==> src/rtl/acc_requant_pkg.sv <==
// acc_requant_pkg
// Shared constants and types for the accumulate/requantise output stage.
// Holds the default datapath widths, the accumulator width helper, the FSM
// state encoding and the int16 clip limits. Imported by acc_requant_stage
// and requant_sat.
package acc_requant_pkg;

  localparam int DEFAULT_N         = 16;
  localparam int DEFAULT_SUM_WIDTH = 2 * DEFAULT_N + 4;
  localparam int DEFAULT_CH_MAX    = 64;
  localparam int DEFAULT_SHIFT_W   = 6;

  // Accumulator width: enough headroom to sum ch_max full-scale psums.
  function automatic int acc_width(input int sum_w, input int ch_max);
    return sum_w + $clog2(ch_max);
  endfunction

  typedef enum logic [1:0] {
    ST_IDLE    = 2'd0,
    ST_ACCUM   = 2'd1,
    ST_REQUANT = 2'd2
  } state_t;

  localparam logic signed [15:0] INT16_MAX = 16'sh7FFF;
  localparam logic signed [15:0] INT16_MIN = 16'sh8000;

endpackage

==> src/rtl/acc_requant_sat.sv <==
// requant_sat
// Combinational requantiser: adds bias to an accumulator, applies a rounded
// (round-half-up) arithmetic right shift, optional ReLU, then clips the
// result to a signed N-bit range.
// Ports:
//   acc   in  ACC_W      signed accumulator
//   bias  in  SUM_WIDTH  signed bias, same scale as acc
//   shift in  SHIFT_W    right-shift amount
//   relu  in  1          clamp negative results to zero
//   data  out N          signed clipped result
//   sat   out 1          result was clipped
module requant_sat
  import acc_requant_pkg::*;
#(
  parameter int N         = DEFAULT_N,
  parameter int ACC_W     = 42,
  parameter int SUM_WIDTH = DEFAULT_SUM_WIDTH,
  parameter int SHIFT_W   = DEFAULT_SHIFT_W
) (
  input  logic signed [ACC_W-1:0]     acc,
  input  logic signed [SUM_WIDTH-1:0] bias,
  input  logic [SHIFT_W-1:0]          shift,
  input  logic                        relu,
  output logic signed [N-1:0]         data,
  output logic                        sat
);

  // Two guard bits: one for the bias add, one for the rounding increment.
  localparam int W = ACC_W + 2;
  localparam logic signed [W-1:0] MAX_V = {{(W-N+1){1'b0}}, {(N-1){1'b1}}};
  localparam logic signed [W-1:0] MIN_V = {{(W-N+1){1'b1}}, {(N-1){1'b0}}};

  logic signed [W-1:0] t;
  logic signed [W-1:0] half;
  logic signed [W-1:0] r;

  always_comb begin
    t    = W'(acc) + W'(bias);
    half = '0;
    if (shift != '0) begin
      half = W'(1) << (shift - SHIFT_W'(1));
    end
    r = (t + half) >>> shift;
    if (relu && r[W-1]) begin
      r = '0;
    end
    data = r[N-1:0];
    sat  = 1'b0;
    if (r > MAX_V) begin
      data = MAX_V[N-1:0];
      sat  = 1'b1;
    end else if (r < MIN_V) begin
      data = MIN_V[N-1:0];
      sat  = 1'b1;
    end
  end

endmodule

==> src/rtl/acc_requant_stage.sv <==
// acc_requant_stage
// Accumulates cfg_num_ch partial sums per output pixel, then requantises the
// total (bias add, rounded shift, optional ReLU, int16 clip) and hands one
// activation per group downstream over valid/ready.
// Optional build macro ACC_REQUANT_SAT_CNT_EN adds a saturating 16-bit count
// of accepted outputs that were clipped (port sat_count).
// Ports:
//   clk, rst            clock, asynchronous active-high reset
//   in_valid/in_ready   psum beat handshake, in_psum signed partial sum
//   cfg_num_ch          beats per group (0 behaves as 1)
//   cfg_bias/shift/relu requantisation config, sampled on a group's first beat
//   out_valid/out_ready result handshake, out_data activation, out_sat clipped
//   sat_count           (macro only) clipped-output counter
module acc_requant_stage
  import acc_requant_pkg::*;
#(
  parameter int N         = DEFAULT_N,
  parameter int SUM_WIDTH = DEFAULT_SUM_WIDTH,
  parameter int CH_MAX    = DEFAULT_CH_MAX,
  parameter int SHIFT_W   = DEFAULT_SHIFT_W,
  localparam int ACC_W    = acc_width(SUM_WIDTH, CH_MAX),
  localparam int CNT_W    = $clog2(CH_MAX) + 1
) (
  input  logic                        clk,
  input  logic                        rst,
  input  logic                        in_valid,
  output logic                        in_ready,
  input  logic signed [SUM_WIDTH-1:0] in_psum,
  input  logic [CNT_W-1:0]            cfg_num_ch,
  input  logic signed [SUM_WIDTH-1:0] cfg_bias,
  input  logic [SHIFT_W-1:0]          cfg_shift,
  input  logic                        cfg_relu,
  output logic                        out_valid,
  input  logic                        out_ready,
  output logic signed [N-1:0]         out_data,
`ifdef ACC_REQUANT_SAT_CNT_EN
  output logic [15:0]                 sat_count,
`endif
  output logic                        out_sat
);

  state_t                      state;
  logic signed [ACC_W-1:0]     acc;
  logic [CNT_W-1:0]            cnt;
  logic [CNT_W-1:0]            num_ch_q;
  logic signed [SUM_WIDTH-1:0] bias_q;
  logic [SHIFT_W-1:0]          shift_q;
  logic                        relu_q;

  logic                        beat;
  logic [CNT_W-1:0]            num_ch_eff;
  logic signed [ACC_W-1:0]     psum_ext;
  logic signed [N-1:0]         rq_data;
  logic                        rq_sat;

  // Gated by rst so the stage never advertises readiness while held in reset.
  assign in_ready   = ((state == ST_IDLE) || (state == ST_ACCUM)) && !rst;
  assign beat       = in_valid && in_ready;
  assign num_ch_eff = (cfg_num_ch == '0) ? CNT_W'(1) : cfg_num_ch;
  assign psum_ext   = ACC_W'(in_psum);

  requant_sat #(
    .N         (N),
    .ACC_W     (ACC_W),
    .SUM_WIDTH (SUM_WIDTH),
    .SHIFT_W   (SHIFT_W)
  ) u_requant (
    .acc   (acc),
    .bias  (bias_q),
    .shift (shift_q),
    .relu  (relu_q),
    .data  (rq_data),
    .sat   (rq_sat)
  );

  // Group FSM plus output register. The output register is freed by a
  // downstream accept; a REQUANT load in the same cycle overrides that so
  // results can go out back-to-back.
  always_ff @(posedge clk or posedge rst) begin
    if (rst) begin
      state     <= ST_IDLE;
      acc       <= '0;
      cnt       <= '0;
      num_ch_q  <= '0;
      bias_q    <= '0;
      shift_q   <= '0;
      relu_q    <= 1'b0;
      out_valid <= 1'b0;
      out_data  <= '0;
      out_sat   <= 1'b0;
    end else begin
      if (out_valid && out_ready) begin
        out_valid <= 1'b0;
      end
      case (state)
        ST_IDLE: begin
          if (beat) begin
            num_ch_q <= num_ch_eff;
            bias_q   <= cfg_bias;
            shift_q  <= cfg_shift;
            relu_q   <= cfg_relu;
            acc      <= psum_ext;
            cnt      <= CNT_W'(1);
            state    <= (num_ch_eff <= CNT_W'(1)) ? ST_REQUANT : ST_ACCUM;
          end
        end
        ST_ACCUM: begin
          if (beat) begin
            acc <= acc + psum_ext;
            cnt <= cnt + CNT_W'(1);
            if (cnt + CNT_W'(1) == num_ch_q) begin
              state <= ST_REQUANT;
            end
          end
        end
        ST_REQUANT: begin
          if (!out_valid || out_ready) begin
            out_data  <= rq_data;
            out_sat   <= rq_sat;
            out_valid <= 1'b1;
            acc       <= '0;
            cnt       <= '0;
            state     <= ST_IDLE;
          end
        end
        default: state <= ST_IDLE;
      endcase
    end
  end

`ifdef ACC_REQUANT_SAT_CNT_EN
  // Counts clipped results as they are accepted downstream; sticks at max.
  always_ff @(posedge clk or posedge rst) begin
    if (rst) begin
      sat_count <= '0;
    end else if (out_valid && out_ready && out_sat && (sat_count != 16'hFFFF)) begin
      sat_count <= sat_count + 16'd1;
    end
  end
`endif

endmodule

==> config.mk <==
export PLATFORM = ihp-sg13g2
export DESIGN_NAME = acc_requant_stage
export DESIGN_NICKNAME = d
export VERILOG_FILES = /design/src/rtl/acc_requant_pkg.sv /design/src/rtl/acc_requant_sat.sv /design/src/rtl/acc_requant_stage.sv
export SDC_FILE = /design/constraint.sdc
export NUM_CORES = 1
export LEC_CHECK = 0
export CAP_MARGIN = 10
export CORE_ASPECT_RATIO = 1.4
export CORE_MARGIN = 25
export CORE_UTILIZATION = 61
export DETAILED_ROUTE_END_ITERATION = 10
export DONT_BUFFER_PORTS = 1
export MAX_ROUTING_LAYER = Metal4
export PLACE_DENSITY = 0.8
export SYNTH_ARGS = -nofsm -noshare
export SYNTH_HDL_FRONTEND = slang
export SYNTH_SLANG_ARGS = --single-unit
export TNS_END_PERCENT = 30
==> constraint.sdc <==
create_clock -name clk -period 3.8 [get_ports clk]
set_input_delay 0.38 -clock clk [delete_from_list [all_inputs] [get_ports clk]]
set_output_delay 0.38 -clock clk [all_outputs]
set_load 0.01 [all_outputs]
==> ihp-sg13g2_excerpts/config.mk <==
# Some lines of ihp-sg13g2/config.mk
# The design's config.mk overrides what is set with ?=.
export DONT_USE_CELLS += \
sg13g2_lgcp_1 \
sg13g2_sighold \
sg13g2_slgcp_1 \
sg13g2_dfrbp_2
export IO_PLACER_V ?= Metal2
export IO_PLACER_H ?= Metal3
export CORE_MARGIN ?= 17.5
export PLACE_DENSITY ?= 0.65
export MIN_ROUTING_LAYER    ?= Metal2
export MAX_ROUTING_LAYER    ?= Metal5
==> ihp-sg13g2_excerpts/tech.lef <==
# Some lines of ihp-sg13g2/lef/sg13g2_tech.lef
LAYER Metal2
  TYPE ROUTING ;
  DIRECTION VERTICAL ;
  PITCH 0.48 ;
  WIDTH 0.20 ;
END Metal2
LAYER Metal3
  TYPE ROUTING ;
  DIRECTION HORIZONTAL ;
  PITCH 0.42 ;
  WIDTH 0.20 ;
END Metal3
LAYER Metal4
  TYPE ROUTING ;
  DIRECTION VERTICAL ;
  PITCH 0.48 ;
  WIDTH 0.20 ;
END Metal4
LAYER Metal5
  TYPE ROUTING ;
  DIRECTION HORIZONTAL ;
  PITCH 0.42 ;
  WIDTH 0.20 ;
END Metal5
# Some lines of ihp-sg13g2/lef/sg13g2_stdcell.lef
SITE CoreSite
  CLASS CORE ;
  SIZE 0.48 BY 3.78 ;
END CoreSite
==> ihp-sg13g2_excerpts/setRC.tcl <==
# Some lines of ihp-sg13g2/setRC.tcl
# kohm/um and pF/um, for estimates until the routed wires are extracted.
set_layer_rc -layer Metal2 -resistance 2.53519E-03 -capacitance 1.69121E-04
set_layer_rc -layer Metal3 -resistance 1.54329E-03 -capacitance 1.82832E-04
set_layer_rc -layer Metal4 -resistance 6.31424E-04 -capacitance 1.66454E-04
set_layer_rc -layer Metal5 -resistance 6.84051E-04 -capacitance 8.57431E-05
set_wire_rc -signal -resistance 2.07259E-03 -capacitance 1.73072E-04
set_wire_rc -clock -resistance 2.48603E-03 -capacitance 1.44812E-04
==> ihp-sg13g2_excerpts/cells.lib <==
/* Parts of the Liberty data used for synthesis and timing (excerpt, values as in the source). It
   holds, for a selection of cell families, the type with the most total area after synthesis of the
   first run. It also covers part of the worst setup path after synthesis of the first run. Delay
   tables are given for some arcs of that path, cut to the rows and columns near its slews and
   loads. Of an arc's conditions, only those that set its delay on the path are kept. Further tables
   are examples, with their first few index points only. Everything else is left out. */
/* ihp-sg13g2/lib/sg13g2_stdcell_typ_1p20V_25C.lib */
library (sg13g2_stdcell_typ_1p20V_25C) {
  delay_model : table_lookup;
  capacitive_load_unit (1,pf);
  leakage_power_unit : "1pW";
  time_unit : "1ns";
  voltage_unit : "1V";
  nom_temperature : 25;
  nom_voltage : 1.2;
  operating_conditions (sg13g2_stdcell_typ_1p20V_25C) {
    process : 1;
    temperature : 25;
    voltage : 1.2;
  }
  lu_table_template (TIMING_DELAY_7x7ds1) {
    variable_1 : input_net_transition;
    variable_2 : total_output_net_capacitance;
  }
  power_lut_template (passive_POWER_7x1ds1) {
    variable_1 : input_transition_time;
  }
  cell (sg13g2_a21o_1) {
    area : 12.7008;
    pin (X) {
      direction : "output";
      function : "((A1*A2)+B1)";
      timing () {
        related_pin : "A2";
        timing_sense : positive_unate;
        timing_type : combinational;
        when : "!B1";
        cell_fall (TIMING_DELAY_7x7ds1) {
          index_1 ("0.0186, 0.0966");
          index_2 ("0.001, 0.0234");
          values ( \
            "0.100553, 0.165033", \
            "0.131804, 0.196942" \
          );
        }
      }
    }
    pin (A1) {
      direction : "input";
      capacitance : 0.00271758;
    }
    pin (A2) {
      direction : "input";
      capacitance : 0.00280734;
    }
    pin (B1) {
      direction : "input";
      capacitance : 0.00263163;
    }
  }
  cell (sg13g2_and3_1) {
    area : 12.7008;
    pin (X) {
      direction : "output";
      function : "(A*B*C)";
      timing () {
        related_pin : "B";
        timing_sense : positive_unate;
        timing_type : combinational;
        cell_fall (TIMING_DELAY_7x7ds1) {
          index_1 ("0.0186, 0.0966, 0.174");
          index_2 ("0.001, 0.0234");
          values ( \
            "0.0656577, 0.1233", \
            "0.102498, 0.161188", \
            "0.126763, 0.187159" \
          );
        }
      }
    }
    pin (A) {
      direction : "input";
      capacitance : 0.00253572;
    }
    pin (B) {
      direction : "input";
      capacitance : 0.00251441;
    }
    pin (C) {
      direction : "input";
      capacitance : 0.00252248;
    }
  }
  cell (sg13g2_buf_2) {
    area : 9.072;
    pin (X) {
      direction : "output";
      function : "A";
      timing () {
        related_pin : "A";
        timing_sense : positive_unate;
        timing_type : combinational;
        cell_fall (TIMING_DELAY_7x7ds1) {
          index_1 ("0.0186, 0.0966");
          index_2 ("0.001, 0.0468, 0.078");
          values ( \
            "0.0610477, 0.122568, 0.157706", \
            "0.0973287, 0.160149, 0.195372" \
          );
        }
      }
    }
    pin (A) {
      direction : "input";
      capacitance : 0.00261926;
    }
  }
  cell (sg13g2_dfrbpq_1) {
    area : 48.9888;
    cell_leakage_power : 510.516;
    pin (Q) {
      direction : "output";
      function : "IQ";
    }
    pin (CLK) {
      direction : "input";
      capacitance : 0.00276968;
      internal_power () {
        rise_power (passive_POWER_7x1ds1) {
          index_1 ("0.0186, 0.0966, 0.174");
          values ( \
            "0.0110468, 0.0106605, 0.0106869" \
          );
        }
      }
    }
    pin (D) {
      direction : "input";
      capacitance : 0.00141962;
    }
    pin (RESET_B) {
      direction : "input";
      capacitance : 0.00508666;
    }
    ff (IQ,IQN) {
      clear : "RESET_B'";
      clocked_on : "CLK";
      next_state : "D";
    }
  }
  cell (sg13g2_nand4_1) {
    area : 10.8864;
    pin (Y) {
      direction : "output";
      function : "!(A*B*C*D)";
      timing () {
        related_pin : "D";
        timing_sense : negative_unate;
        timing_type : combinational;
        cell_fall (TIMING_DELAY_7x7ds1) {
          index_1 ("0.0966, 0.174");
          index_2 ("0.001, 0.0234, 0.039");
          values ( \
            "0.108794, 0.289985, 0.412895", \
            "0.1265, 0.313436, 0.436884" \
          );
        }
      }
    }
    pin (A) {
      direction : "input";
      capacitance : 0.00287103;
    }
    pin (B) {
      direction : "input";
      capacitance : 0.00301034;
    }
    pin (C) {
      direction : "input";
      capacitance : 0.00302907;
    }
    pin (D) {
      direction : "input";
      capacitance : 0.00299934;
    }
  }
  cell (sg13g2_nor2_1) {
    area : 7.2576;
    cell_leakage_power : 82.9235;
    pin (Y) {
      direction : "output";
      function : "!(A+B)";
    }
    pin (A) {
      direction : "input";
      capacitance : 0.00304068;
    }
    pin (B) {
      direction : "input";
      capacitance : 0.00291906;
    }
  }
  cell (sg13g2_nor4_2) {
    area : 21.7728;
    pin (Y) {
      direction : "output";
      function : "!(A+B+C+D)";
      timing () {
        related_pin : "A";
        timing_sense : negative_unate;
        timing_type : combinational;
        cell_rise (TIMING_DELAY_7x7ds1) {
          index_1 ("0.0186, 0.0966");
          index_2 ("0.001, 0.0468, 0.078");
          values ( \
            "0.111204, 0.386114, 0.570494", \
            "0.13666, 0.41212, 0.597162" \
          );
        }
      }
    }
    pin (A) {
      direction : "input";
      capacitance : 0.00575888;
    }
    pin (B) {
      direction : "input";
      capacitance : 0.00571716;
    }
    pin (C) {
      direction : "input";
      capacitance : 0.00567206;
    }
    pin (D) {
      direction : "input";
      capacitance : 0.00553397;
    }
  }
  cell (sg13g2_o21ai_1) {
    area : 9.072;
    cell_leakage_power : 126.64;
    pin (Y) {
      direction : "output";
      function : "!((A1+A2)*B1)";
      timing () {
        related_pin : "A1";
        timing_sense : negative_unate;
        timing_type : combinational;
        cell_rise (TIMING_DELAY_7x7ds1) {
          index_1 ("0.0966, 0.174, 0.3294");
          index_2 ("0.001, 0.0234");
          values ( \
            "0.0953483, 0.256032", \
            "0.113884, 0.283765", \
            "0.14018, 0.334521" \
          );
        }
      }
    }
    pin (A1) {
      direction : "input";
      capacitance : 0.00337155;
    }
    pin (A2) {
      direction : "input";
      capacitance : 0.0033406;
    }
    pin (B1) {
      direction : "input";
      capacitance : 0.00320963;
    }
  }
  cell (sg13g2_or2_1) {
    area : 9.072;
    pin (X) {
      direction : "output";
      function : "(A+B)";
      timing () {
        related_pin : "A";
        timing_sense : positive_unate;
        timing_type : combinational;
        cell_fall (TIMING_DELAY_7x7ds1) {
          index_1 ("0.0186, 0.0966");
          index_2 ("0.001, 0.0234, 0.039");
          values ( \
            "0.0927283, 0.157376, 0.193404", \
            "0.122088, 0.187558, 0.223618" \
          );
        }
      }
    }
    pin (A) {
      direction : "input";
      capacitance : 0.00246875;
    }
    pin (B) {
      direction : "input";
      capacitance : 0.00229712;
    }
  }
}
==> Use of the excerpt's cells after synthesis of the first run <==
{ "synth_cell_usage": {"columns": ["cell", "n", "area_um2"], "rows": [
  ["dfrbpq_1", 119, 5829.7],
  ["o21ai_1", 344, 3120.8],
  ["nor2_1", 327, 2373.2],
  ["a21o_1", 82, 1041.5],
  ["buf_2", 100, 907.2],
  ["or2_1", 68, 616.9],
  ["nand4_1", 53, 577.0],
  ["and3_1", 27, 342.9],
  ["nor4_2", 13, 283.0],
  ["types not in the excerpt (32)", 2118, 22471.9],
  ["total", 3251, 37564.1]
]} }

==> Cell delays on the worst setup path before layout of the first run <==
Ideal clock, no wire load.
{ "synth_launch": {"kind": "reg-to-reg", "launch_clock_arrival_ns": 0.0000} }
{ "synth_arcs": {"columns": ["cell", "arc", "edge_in_out", "in_slew_ns", "load_cap_pF", "cell_delay_ns"], "rows": [
  ["dfrbpq_1", "CLK to Q", "rise to fall", 0.0000, 0.0026, 0.1492],
  ["buf_2", "A to X", "fall to fall", 0.0190, 0.0249, 0.0934],
  ["or2_1", "A to X", "fall to fall", 0.0504, 0.0026, 0.1093],
  ["buf_2", "A to X", "fall to fall", 0.0271, 0.0136, 0.0820],
  ["and3_1", "B to X", "fall to fall", 0.0342, 0.0057, 0.0852],
  ["a21o_1", "A2 to X", "fall to fall", 0.0322, 0.0025, 0.1102],
  ["or4_1", "B to X", "fall to fall", 0.0261, 0.0026, 0.1900],
  ["buf_2", "A to X", "fall to fall", 0.0407, 0.0173, 0.0934],
  ["a221oi_1", "B1 to Y", "fall to rise", 0.0399, 0.0039, 0.1285],
  ["buf_4", "A to X", "rise to rise", 0.1192, 0.0328, 0.1478],
  ["mux2_1", "S to X", "rise to fall", 0.0528, 0.0058, 0.1675],
  ["nor4_2", "A to Y", "fall to rise", 0.0438, 0.0027, 0.1294],
  ["(+9 left out)", null, null, null, null, null],
  ["a221oi_1", "B1 to Y", "rise to fall", 0.0422, 0.0036, 0.0664],
  ["buf_4", "A to X", "fall to fall", 0.0924, 0.0134, 0.1065],
  ["and3_1", "C to X", "fall to fall", 0.0278, 0.0024, 0.0774],
  ["or4_1", "C to X", "fall to fall", 0.0223, 0.0026, 0.1735],
  ["buf_2", "A to X", "fall to fall", 0.0408, 0.0176, 0.0937],
  ["nor4_1", "B to Y", "fall to rise", 0.0403, 0.0031, 0.1432],
  ["nand4_1", "D to Y", "rise to fall", 0.1168, 0.0033, 0.1320],
  ["o21ai_1", "A1 to Y", "fall to rise", 0.0979, 0.0058, 0.1302],
  ["nand4_1", "A to Y", "rise to fall", 0.1017, 0.0036, 0.1058],
  ["buf_4", "A to X", "fall to fall", 0.0888, 0.0206, 0.1099],
  ["a221oi_1", "B1 to Y", "fall to rise", 0.0328, 0.0035, 0.1230],
  ["o21ai_1", "A2 to Y", "rise to fall", 0.1152, 0.0014, 0.0677]
]} }
{ "synth_path_end": {"arrival_time_ns": 3.9044, "t_required_ns": 3.6776, "slack_ns": -0.2268} }

==> metrics, run 1 <==
outcome finished with violations; failing checks fanout limit, setup timing; flop-to-flop setup slack -1.02 ns; Antenna Diode Count 0; area grow syn2layout 22.7%; pin count of the biggest net entering global routing 17; Post-DP Area 0.0419 mm²; Seq/Total Area, Yosys 15.5%; initial detailed-routing violation count 4055; wl on Metal2 51100 µm; synth top area cells dfrbpq_1 (16%), o21ai_1 (8.3%), nor2_1 (6.3%), mux2_1 (6.2%), buf_1 (6.1%); Detail Placement HPWL 87500 µm; die area 0.0893 mm²; Finished Layout Cells 4129; Metal4 Wirelength 29900 µm; Clock Tree Buf Depth 3; Commonest cells post-synth o21ai_1 (344), nor2_1 (327), buf_1 (317); Die X-Extent 260 µm; IO buf count 0; effective utilization at floorplan 61.7%; Critical Path RT 3.98 ns; Hold Buf Count CTS 0; Max FO, Critical Path 6; RD Place Congestion 0.717; CTS root buffer buf_16; Skew-Pair Late Insertion Delay 0.30 ns; clk slew on worst S/H paths 0.02 ns; via/cell ratio 7.55; Most common cell on crit path buf_2; Worst Tran Pin Value 0.750 ns; core area 0.0609 mm²; total number of vias 31200; Slowest cell on crit path dfrbpq_1; wire per inst 30.7 µm; DRT Pass-1 Iters 5; Synth Flop Type dfrbpq_1; Die H 344 µm; Yosys warnings 1; CTS HTree Levels 5; placed cells 3890; Critical Path End Type flop; min Tclk post-route 4.82 ns; Mapped Area 0.0376 mm²; FP Rows 77; WS Path Type flop to flop; Metal3 WL post-DR 46000 µm; clk sinks 119; Critical Path Max Stage Delay 0.28 ns; final worst-path cycle share 127%; post-route cell area 0.0461 mm²; Global Route Usage Sum 23.3%; syn avg cell area 11.6 µm²; post-route setup TNS -15.95 ns; CP startpoint kind flop; HP Class input port to flop; I/O pins 109; largest area contributor in the netlist dfrbpq_1; Clock Skew 0.00692 ns; Fmax 0.207 GHz; max-slew violation count 0; Final #Nets 4212; max-fanout violation count 1; DRC 0; worst rel slew slack 70.1%; Unique masters post-synth 41; Synth top area share 15.5%; setup repair after global routing missed its margin true; initial antenna violation count 0; layout cell share with drive strength beyond 1 8.55%; first-pass GRT wire length 180000 µm; flops & latches, synth 119; final hold vios 0; max cap viols 0; Remaining Overflow, GRT 0; drt total wl 127000 µm; CTS Buf Count 49; CTS tree done; top-count cell post-synth o21ai_1; DRT antenna net count 0; Syn Inst Count 3251; vias in the first global route 26600; final setup margin -1.02 ns; Setup violations, final 16; post-synthesis net count 3341; TAP cells 0; WP data arrival 5.00 ns
==> critical path: cells and delay by family, from the launching register on <==
kind | cells | cell delay (ns)
buf+inv | 12 | 1.63
simple gates | 10 | 1.38
compound gates | 8 | 1.07
xor+xnor | 2 | 0.33
flops | 1 | 0.28
==> cell type report <==
cell class	instances	area [µm²]
Multi-Input combinational cell	2548	27300
Fill cell	2510	14800
Timing Repair Buffer	1302	10100
Sequential cell	119	5860
Clock buffer	49	2220
Inverter	102	557
Clock inverter	9	49.0
==> layer usage <==
layer   vias to the layer above  GRT usage [%]  share of wire [%]
Metal1                    13200              -                  -
Metal2                    13800           43.6                 40
Metal3                     4107           20.9                 36
Metal4                        0           5.94                 24
Metal5                        -              -                  0
==> kinds of logic (layout without fill, tap and decap cells) <==
kind of cell | after synthesis | after routing | synth area share (%)
simple gates | 1363 | 1363 | 32.3
xor+xnor | 159 | 159 | 6.14
flops | 119 | 119 | 15.5
mux | 162 | 162 | 9.48
buf+inv | 584 | 1462 | 12.8
compound gates | 864 | 864 | 23.8
==> state kept, by name (all words and copies together), names as in the netlist <==
register   cells
bias_q        36
cnt            7
relu_q         1
acc           42
shift_q        6
out_data      16
out_valid      1
out_sat        1
state          2
num_ch_q       7
==> path summary, 6_finish.rpt <==
kind / depth (start not counted) / to / start
max: 32 / out_sat / bias_q[13]
min: 2 / shift_q[3] / cfg_shift[3]
max reg2reg: 32 / out_sat / bias_q[13]
min reg2reg: 1 / cnt[6] / cnt[6]
max in group asynchronous: 6 / acc[1] / rst
min in group asynchronous: 2 / state[0] / rst
==> cells in the final DEF, fill, tap and decap left out, types with 24 or more instances in the layout <==
cell type / count
a21o_1: 78
a21oi_1: 194
a221oi_1: 98
a22oi_1: 128
and2_1: 93
and3_1: 24
buf_1: 1123
buf_16: 49
buf_2: 148
dfrbpq_1: 101
inv_1: 110
mux2_1: 128
mux4_1: 31
nand2_1: 304
nand2b_1: 65
nand3_1: 115
nand3b_1: 26
nand4_1: 53
nor2_1: 317
nor3_1: 93
nor4_1: 31
nor4_2: 28
o21ai_1: 344
or2_1: 68
or3_1: 25
or4_1: 25
xnor2_1: 103
xor2_1: 56
==> metrics by stage <==
step | hold slack, ns | worst slack, ns | util [%]
detailed placement | 0.306 | -0.616 | 68.7
global placement | 0.306 | -0.436 | 68.7
finish | 0.180 | -1.02 | 75.7
global route | 0.125 | -1.35 | 75.7
floorplan | 0.283 | -0.156 | -
CTS | 0.130 | -0.402 | 74.3
==> timing repair <==
item	CTS	global route
setup buffers	108	77
pin swaps	124	134
setup endpoints to repair	16	29
resized for setup	71	67
Power of run 1 is not shown: default switching activity piles up to over one toggle a cycle in this logic, so the estimate is an artifact.
==> inputs of run 2 (changes only) <==
==> constraint.sdc (replaced) <==
create_clock -name clk -period 3.9 [get_ports clk]
set_input_delay 0.39 -clock clk [delete_from_list [all_inputs] [get_ports clk]]
set_output_delay 0.39 -clock clk [all_outputs]
set_load 0.01 [all_outputs]
==> run 2 against run 1 <==
Net effect: the run still ends with fanout limit, setup timing unresolved; die area unchanged; global-route usage shrank 0.59 points; first-iteration DRC count shrank 7.0%; setup slack gained 0.37 ns; count of clock-buffer cells in the layout is the same; critical endpoint is now out_data[0]; highest routed layer unchanged.
==> metrics, run 2 (same netlist as run 1, synthesis figures left out) <==
outcome finished with violations (unchanged); failing checks fanout limit, setup timing (unchanged); Metal3 WL post-DR 43500 µm (was 46000 µm); worst r2r dst out_data[0] (was out_sat); Skew-Pair Late Insertion Delay 0.30 ns (about the same); drt total wl 119000 µm (was 127000 µm); initial antenna violation count 0 (unchanged); DRT Pass-1 Iters 7 (was 5); first-pass GRT wire length 176000 µm (was 180000 µm); initial detailed-routing violation count 3771 (was 4055); crit path from bias_q[5] (was bias_q[13]); CP endpoint out_data[0] (was out_sat); WP data arrival 4.72 ns (was 5.00 ns); setup repair after global routing missed its margin true (unchanged); max cap viols 0 (unchanged); wire per inst 29.8 µm (was 30.7 µm); total number of vias 29700 (was 31200); WS Path Type flop to flop (unchanged); post-route setup TNS -9.99 ns (was -15.95 ns); Final #Nets 4089 (was 4212); layout cell share with drive strength beyond 1 7.46% (was 8.55%); R2R depth 30 (was 32); final hold vios 0 (unchanged); wl on Metal2 50100 µm (was 51100 µm); via/cell ratio 7.42 (was 7.55); CP startpoint kind flop (unchanged); pin count of the biggest net entering global routing 17 (unchanged); Clock Tree Buf Depth 3 (unchanged); max-slew violation count 0 (unchanged); CTS tree done (unchanged); core area 0.0609 mm² (unchanged); TAP cells 0 (unchanged); effective utilization at floorplan 61.7% (unchanged); clk sinks 119 (unchanged); Worst Tran Pin Value 0.734 ns (was 0.750 ns); DRT antenna net count 0 (unchanged); fillers 2671 (was 2510); final worst-path cycle share 117% (was 127%); Die H 344 µm (unchanged); Detail Placement HPWL 87100 µm (was 87500 µm); FP Rows 77 (unchanged); worst rel slew slack 70.7% (was 70.1%); max-fanout violation count 1 (unchanged); Slowest cell on crit path a221oi_1 (was dfrbpq_1); Die X-Extent 260 µm (unchanged); I/O pins 109 (unchanged); CTS HTree Levels 5 (unchanged); Global Route Usage Sum 22.7% (was 23.3%); utilization after layout 73.9% (was 75.7%); vias in the first global route 25800 (was 26600); area grow syn2layout 19.9% (was 22.7%); CTS Buf Count 49 (unchanged); min Tclk post-route 4.55 ns (was 4.82 ns); Max FO, Critical Path 6 (unchanged); clk slew on worst S/H paths 0.02 ns (about the same); Fmax 0.220 GHz (was 0.207 GHz); largest register by flop count acc (unchanged); Metal4 Wirelength 25800 µm (was 29900 µm); Antenna Diode Count 0 (unchanged); Remaining Overflow, GRT 0 (unchanged); Clock Skew 0.0105 ns (was 0.00692 ns); Critical Path RT 4.07 ns (was 3.98 ns); Critical Path End Type flop (unchanged); DR top layer Metal4 (unchanged); max reg flops 42 (unchanged); HP Class input port to flop (unchanged); most frequent cells in the layout buf_1 (1030), o21ai_1 (344), nor2_1 (321) (was buf_1 (1123), o21ai_1 (344), nor2_1 (317)); Setup violations, final 16 (unchanged); Critical Path Max Stage Delay 0.24 ns (was 0.28 ns); flop-to-flop setup slack -0.65 ns (was -1.02 ns); die area 0.0893 mm² (unchanged); RD Place Congestion 0.760 (was 0.717); Hold Buf Count CTS 0 (unchanged); DRC 0 (unchanged); Largest regs acc x42, bias_q x36, out_data x16 (unchanged); Most common cell on crit path buf_2 (unchanged); IO buf count 0 (unchanged); commonest non-fill, non-tap cell in the layout buf_1 (unchanged); CTS root buffer buf_16 (unchanged); worst reg2reg path startpoint bias_q[5] (was bias_q[13]); final setup margin -0.648 ns (was -1.02 ns)
run 2: cell count changes in the layout (fill, tap and decap cells not counted), moves of 3 or more:
cell / before / now
buf_1: 1123 / 1030
buf_2: 148 / 115
a21oi_1: 194 / 202
a21oi_2: 17 / 9
nor3_1: 93 / 98
nor3_2: 16 / 11
nand2_1: 304 / 308
nand2_2: 11 / 7
nor2_1: 317 / 321
nor2_2: 18 / 14
nor4_1: 31 / 35
nor4_2: 28 / 24
buf_8: 13 / 16
run 2: cell type report:
type                    count  area (µm²)  share of cell area, %
repair buffers           1179        9160                   20.3
inverters                 102         557                   1.24
multi-input cells        2548       27200                   60.4
clock inverters             9        49.0                  0.109
flip-flops and latches    119        5860                   13.0
clock buffers              49        2220                   4.93
run 2: per-stage QoR:
step           hold WS [ns]  std cells  instance area, µm²  setup WS, ns
2_1_floorplan         0.283       3251               37600       -0.0563
3_3_place_gp          0.298       3827               41400        -0.325
3_5_place_dp          0.316       3827               41400        -0.561
4_1_cts               0.152       3954               44400        -0.271
5_1_grt               0.145       4006               45000        -0.805
6_report              0.191       4006               45000        -0.648
run 2: what timing repair did:
action,4_1_cts,5_1_grt
setup endpoints to repair,16,27
setup buffers,69,53
resized for setup,50,53
pin swaps,108,78
run 2: worst min path at each step:
stage | from | endpoint | slack (ns) | depth (start not counted)
floorplan | cnt[6] | cnt[6] | 0.28 | 1
global placement | cnt[6] | cnt[6] | 0.30 | 1
detailed placement | cnt[4] | cnt[4] | 0.32 | 1
CTS | cfg_shift[2] | shift_q[2] | 0.15 | 2
global route | cfg_shift[1] | shift_q[1] | 0.14 | 2
finish | cfg_shift[2] | shift_q[2] | 0.19 | 2
run 2: critical path, delay by kind of cell, from the launching register on:
family | cells | cell delay, ns
AO/OA/AOI/OAI | 13 | 2.03
buffers and inverters | 9 | 1.15
flip-flops | 1 | 0.20
AND/OR/NAND/NOR | 8 | 1.02
run 2: metal layers:
metal   vias to the layer above  track usage [%]
Metal1                    13000                -
Metal2                    13300             42.0
Metal3                     3481             20.7
Metal4                        0             5.82
Metal5                        -                -
Power of run 2 is left out for the same reason.
==> inputs of run 3 (changes only) <==
--- a/config.mk
+++ b/config.mk
@@ -7,7 +7,7 @@
 export LEC_CHECK = 0
 export CAP_MARGIN = 10
 export CORE_ASPECT_RATIO = 1.4
-export CORE_MARGIN = 25
+export CORE_MARGIN = 20
 export CORE_UTILIZATION = 61
 export DETAILED_ROUTE_END_ITERATION = 10
 export DONT_BUFFER_PORTS = 1
==> constraint.sdc (replaced) <==
create_clock -name clk -period 3.9 [get_ports clk]
set_input_delay 0.39 -clock clk [delete_from_list [all_inputs] [get_ports clk]]
set_output_delay 0.39 -clock clk [all_outputs]
set_load 0.02 [all_outputs]
==> run 3 against run 2 <==
Net effect: the run still ends with fanout limit, setup timing unresolved; routed wire length down 4.6%; die area is 6.6% lower; first-iteration DRC count down 12%; non-clock buffer count decreased by 18; global-route usage rose by 0.70 points; utilization rose by 0.70 points; final cell count down 0.45%; clock skew rose by 0.014 ns; count of clock-buffer cells in the layout unchanged; largest cell class unchanged; highest routed layer unchanged.
==> metrics, run 3 (same netlist as run 1, synthesis figures left out) <==
Antenna Diode Count 0 (unchanged); via/cell ratio 7.31 (was 7.42); Fmax 0.209 GHz (was 0.220 GHz); I/O pins 109 (unchanged); post-route setup TNS -13.75 ns (was -9.99 ns); max-slew violation count 0 (unchanged); worst rel slew slack 69.4% (was 70.7%); Setup violations, final 16 (unchanged); CP startpoint kind flop (unchanged); drt total wl 114000 µm (was 119000 µm); fillers 2636 (was 2671); clk slew on worst S/H paths 0.02 ns (about the same); RD Place Congestion 0.767 (was 0.760); core area 0.0601 mm² (was 0.0609 mm²); flop-to-flop setup slack -0.89 ns (was -0.65 ns); DRC 0 (unchanged); CTS HTree Levels 5 (unchanged); total number of vias 29100 (was 29700); initial detailed-routing violation count 3325 (was 3771); initial antenna violation count 0 (unchanged); HP Class input port to flop (unchanged); Skew-Pair Late Insertion Delay 0.31 ns (was 0.30 ns); WS Path Type flop to flop (unchanged); max reg flops 42 (unchanged); Slowest cell on crit path a221oi_1 (unchanged); final setup margin -0.887 ns (was -0.648 ns); Critical Path End Type flop (unchanged); Critical Path RT 4.08 ns (was 4.07 ns); Worst Tran Pin Value 0.768 ns (was 0.734 ns); final hold vios 0 (unchanged); commonest non-fill, non-tap cell in the layout buf_1 (unchanged); DRT Pass-1 Iters 5 (was 7); final worst-path cycle share 123% (was 117%); CTS tree done (unchanged); max-fanout violation count 1 (unchanged); Clock Tree Buf Depth 3 (unchanged); die area 0.0833 mm² (was 0.0893 mm²); Max FO, Critical Path 5 (was 6); Final #Nets 4071 (was 4089); Detail Placement HPWL 85700 µm (was 87100 µm); Critical Path Max Stage Delay 0.26 ns (was 0.24 ns); Largest regs acc x42, bias_q x36, out_data x16 (unchanged); DRT antenna net count 0 (unchanged); area grow syn2layout 19.4% (was 19.9%); IO buf count 0 (unchanged); clk sinks 119 (unchanged); most frequent cells in the layout buf_1 (1021), o21ai_1 (344), nor2_1 (319) (was buf_1 (1030), o21ai_1 (344), nor2_1 (321)); layout cell share with drive strength beyond 1 7.02% (was 7.46%); failing checks fanout limit, setup timing (unchanged); setup repair after global routing missed its margin true (unchanged); first-pass GRT wire length 169000 µm (was 176000 µm); pin count of the biggest net entering global routing 17 (unchanged); TAP cells 0 (unchanged); min Tclk post-route 4.79 ns (was 4.55 ns); effective utilization at floorplan 62.5% (was 61.7%); wire per inst 28.6 µm (was 29.8 µm); max cap viols 0 (unchanged); CTS root buffer buf_16 (unchanged); Die H 334 µm (was 344 µm); worst reg2reg path startpoint acc[7] (was bias_q[5]); vias in the first global route 25300 (was 25800); dpl ws -0.590 ns (was -0.561 ns); WP data arrival 4.96 ns (was 4.72 ns); Remaining Overflow, GRT 0 (unchanged); crit path from acc[7] (was bias_q[5]); outcome finished with violations (unchanged); largest register by flop count acc (unchanged); Global Route Usage Sum 23.4% (was 22.7%); Clock Skew 0.0243 ns (was 0.0105 ns); Die X-Extent 250 µm (was 260 µm); hold_sp cfg_shift[1] (was cfg_shift[2]); CTS Buf Count 49 (unchanged); FP Rows 76 (was 77)
-- run 3: cell count changes in the layout (fill, tap and decap cells not counted), moves of 4 or more --
cell	delta
buf_4	-6
a21o_1	+5
dfrbpq_1	+7
buf_1	-9
a21o_2	-5
buf_2	-4
dfrbpq_2	-7
-- run 3: what timing repair did --
item / 4_1_cts / 5_1_grt
setup buffers: 68 / 57
hold buffers: 0 / 0
resized for setup: 39 / 49
setup endpoints to repair: 16 / 27
pin swaps: 67 / 88
-- run 3: cell type report --
class                      count  area [µm²]  share of cell area [%]
multi-input combinational   2548       27200                    60.6
inverter                     102         557                    1.24
clock buffer                  49        2220                    4.95
timing repair buffer        1161        8990                    20.0
clock inverter                 9        49.0                   0.109
sequential                   119        5850                    13.0
-- run 3: stage by stage --
stage	utilization (%)	hold WS [ns]	cells	area, µm²
global route	74.6	0.0743	3988	44900
CTS	73.6	0.147	3938	44200
global placement	68.7	0.307	3812	41300
floorplan	-	0.283	3251	37600
finish	74.6	0.177	3988	44900
detailed placement	68.7	0.309	3812	41300
-- run 3: worst paths after layout --
path / to / cells past startpoint
setup / recovery: out_data[3] / 30
hold / removal: shift_q[1] / 2
setup reg to reg: out_data[3] / 30
hold reg to reg: cnt[6] / 1
max in group asynchronous: acc[6] / 6
min in group asynchronous: acc[36] / 1
-- run 3: per-layer routing --
layer | up-vias | global-route usage [%] | wire, µm
Metal1 | 12900 | - | -
Metal2 | 13000 | 43.9 | 49200
Metal3 | 3183 | 21.5 | 41200
Metal4 | 0 | 5.26 | 23500
Metal5 | - | - | 0
-- run 3: worst max-delay path: cells and delay by family, from the launching register on --
kind,cells,cell delay (ns)
buf+inv,10,1.09
compound gates,9,1.53
flops,1,0.21
mux,2,0.36
simple gates,6,1.03
xor+xnor,3,0.46
Power of run 3 is left out for the same reason.
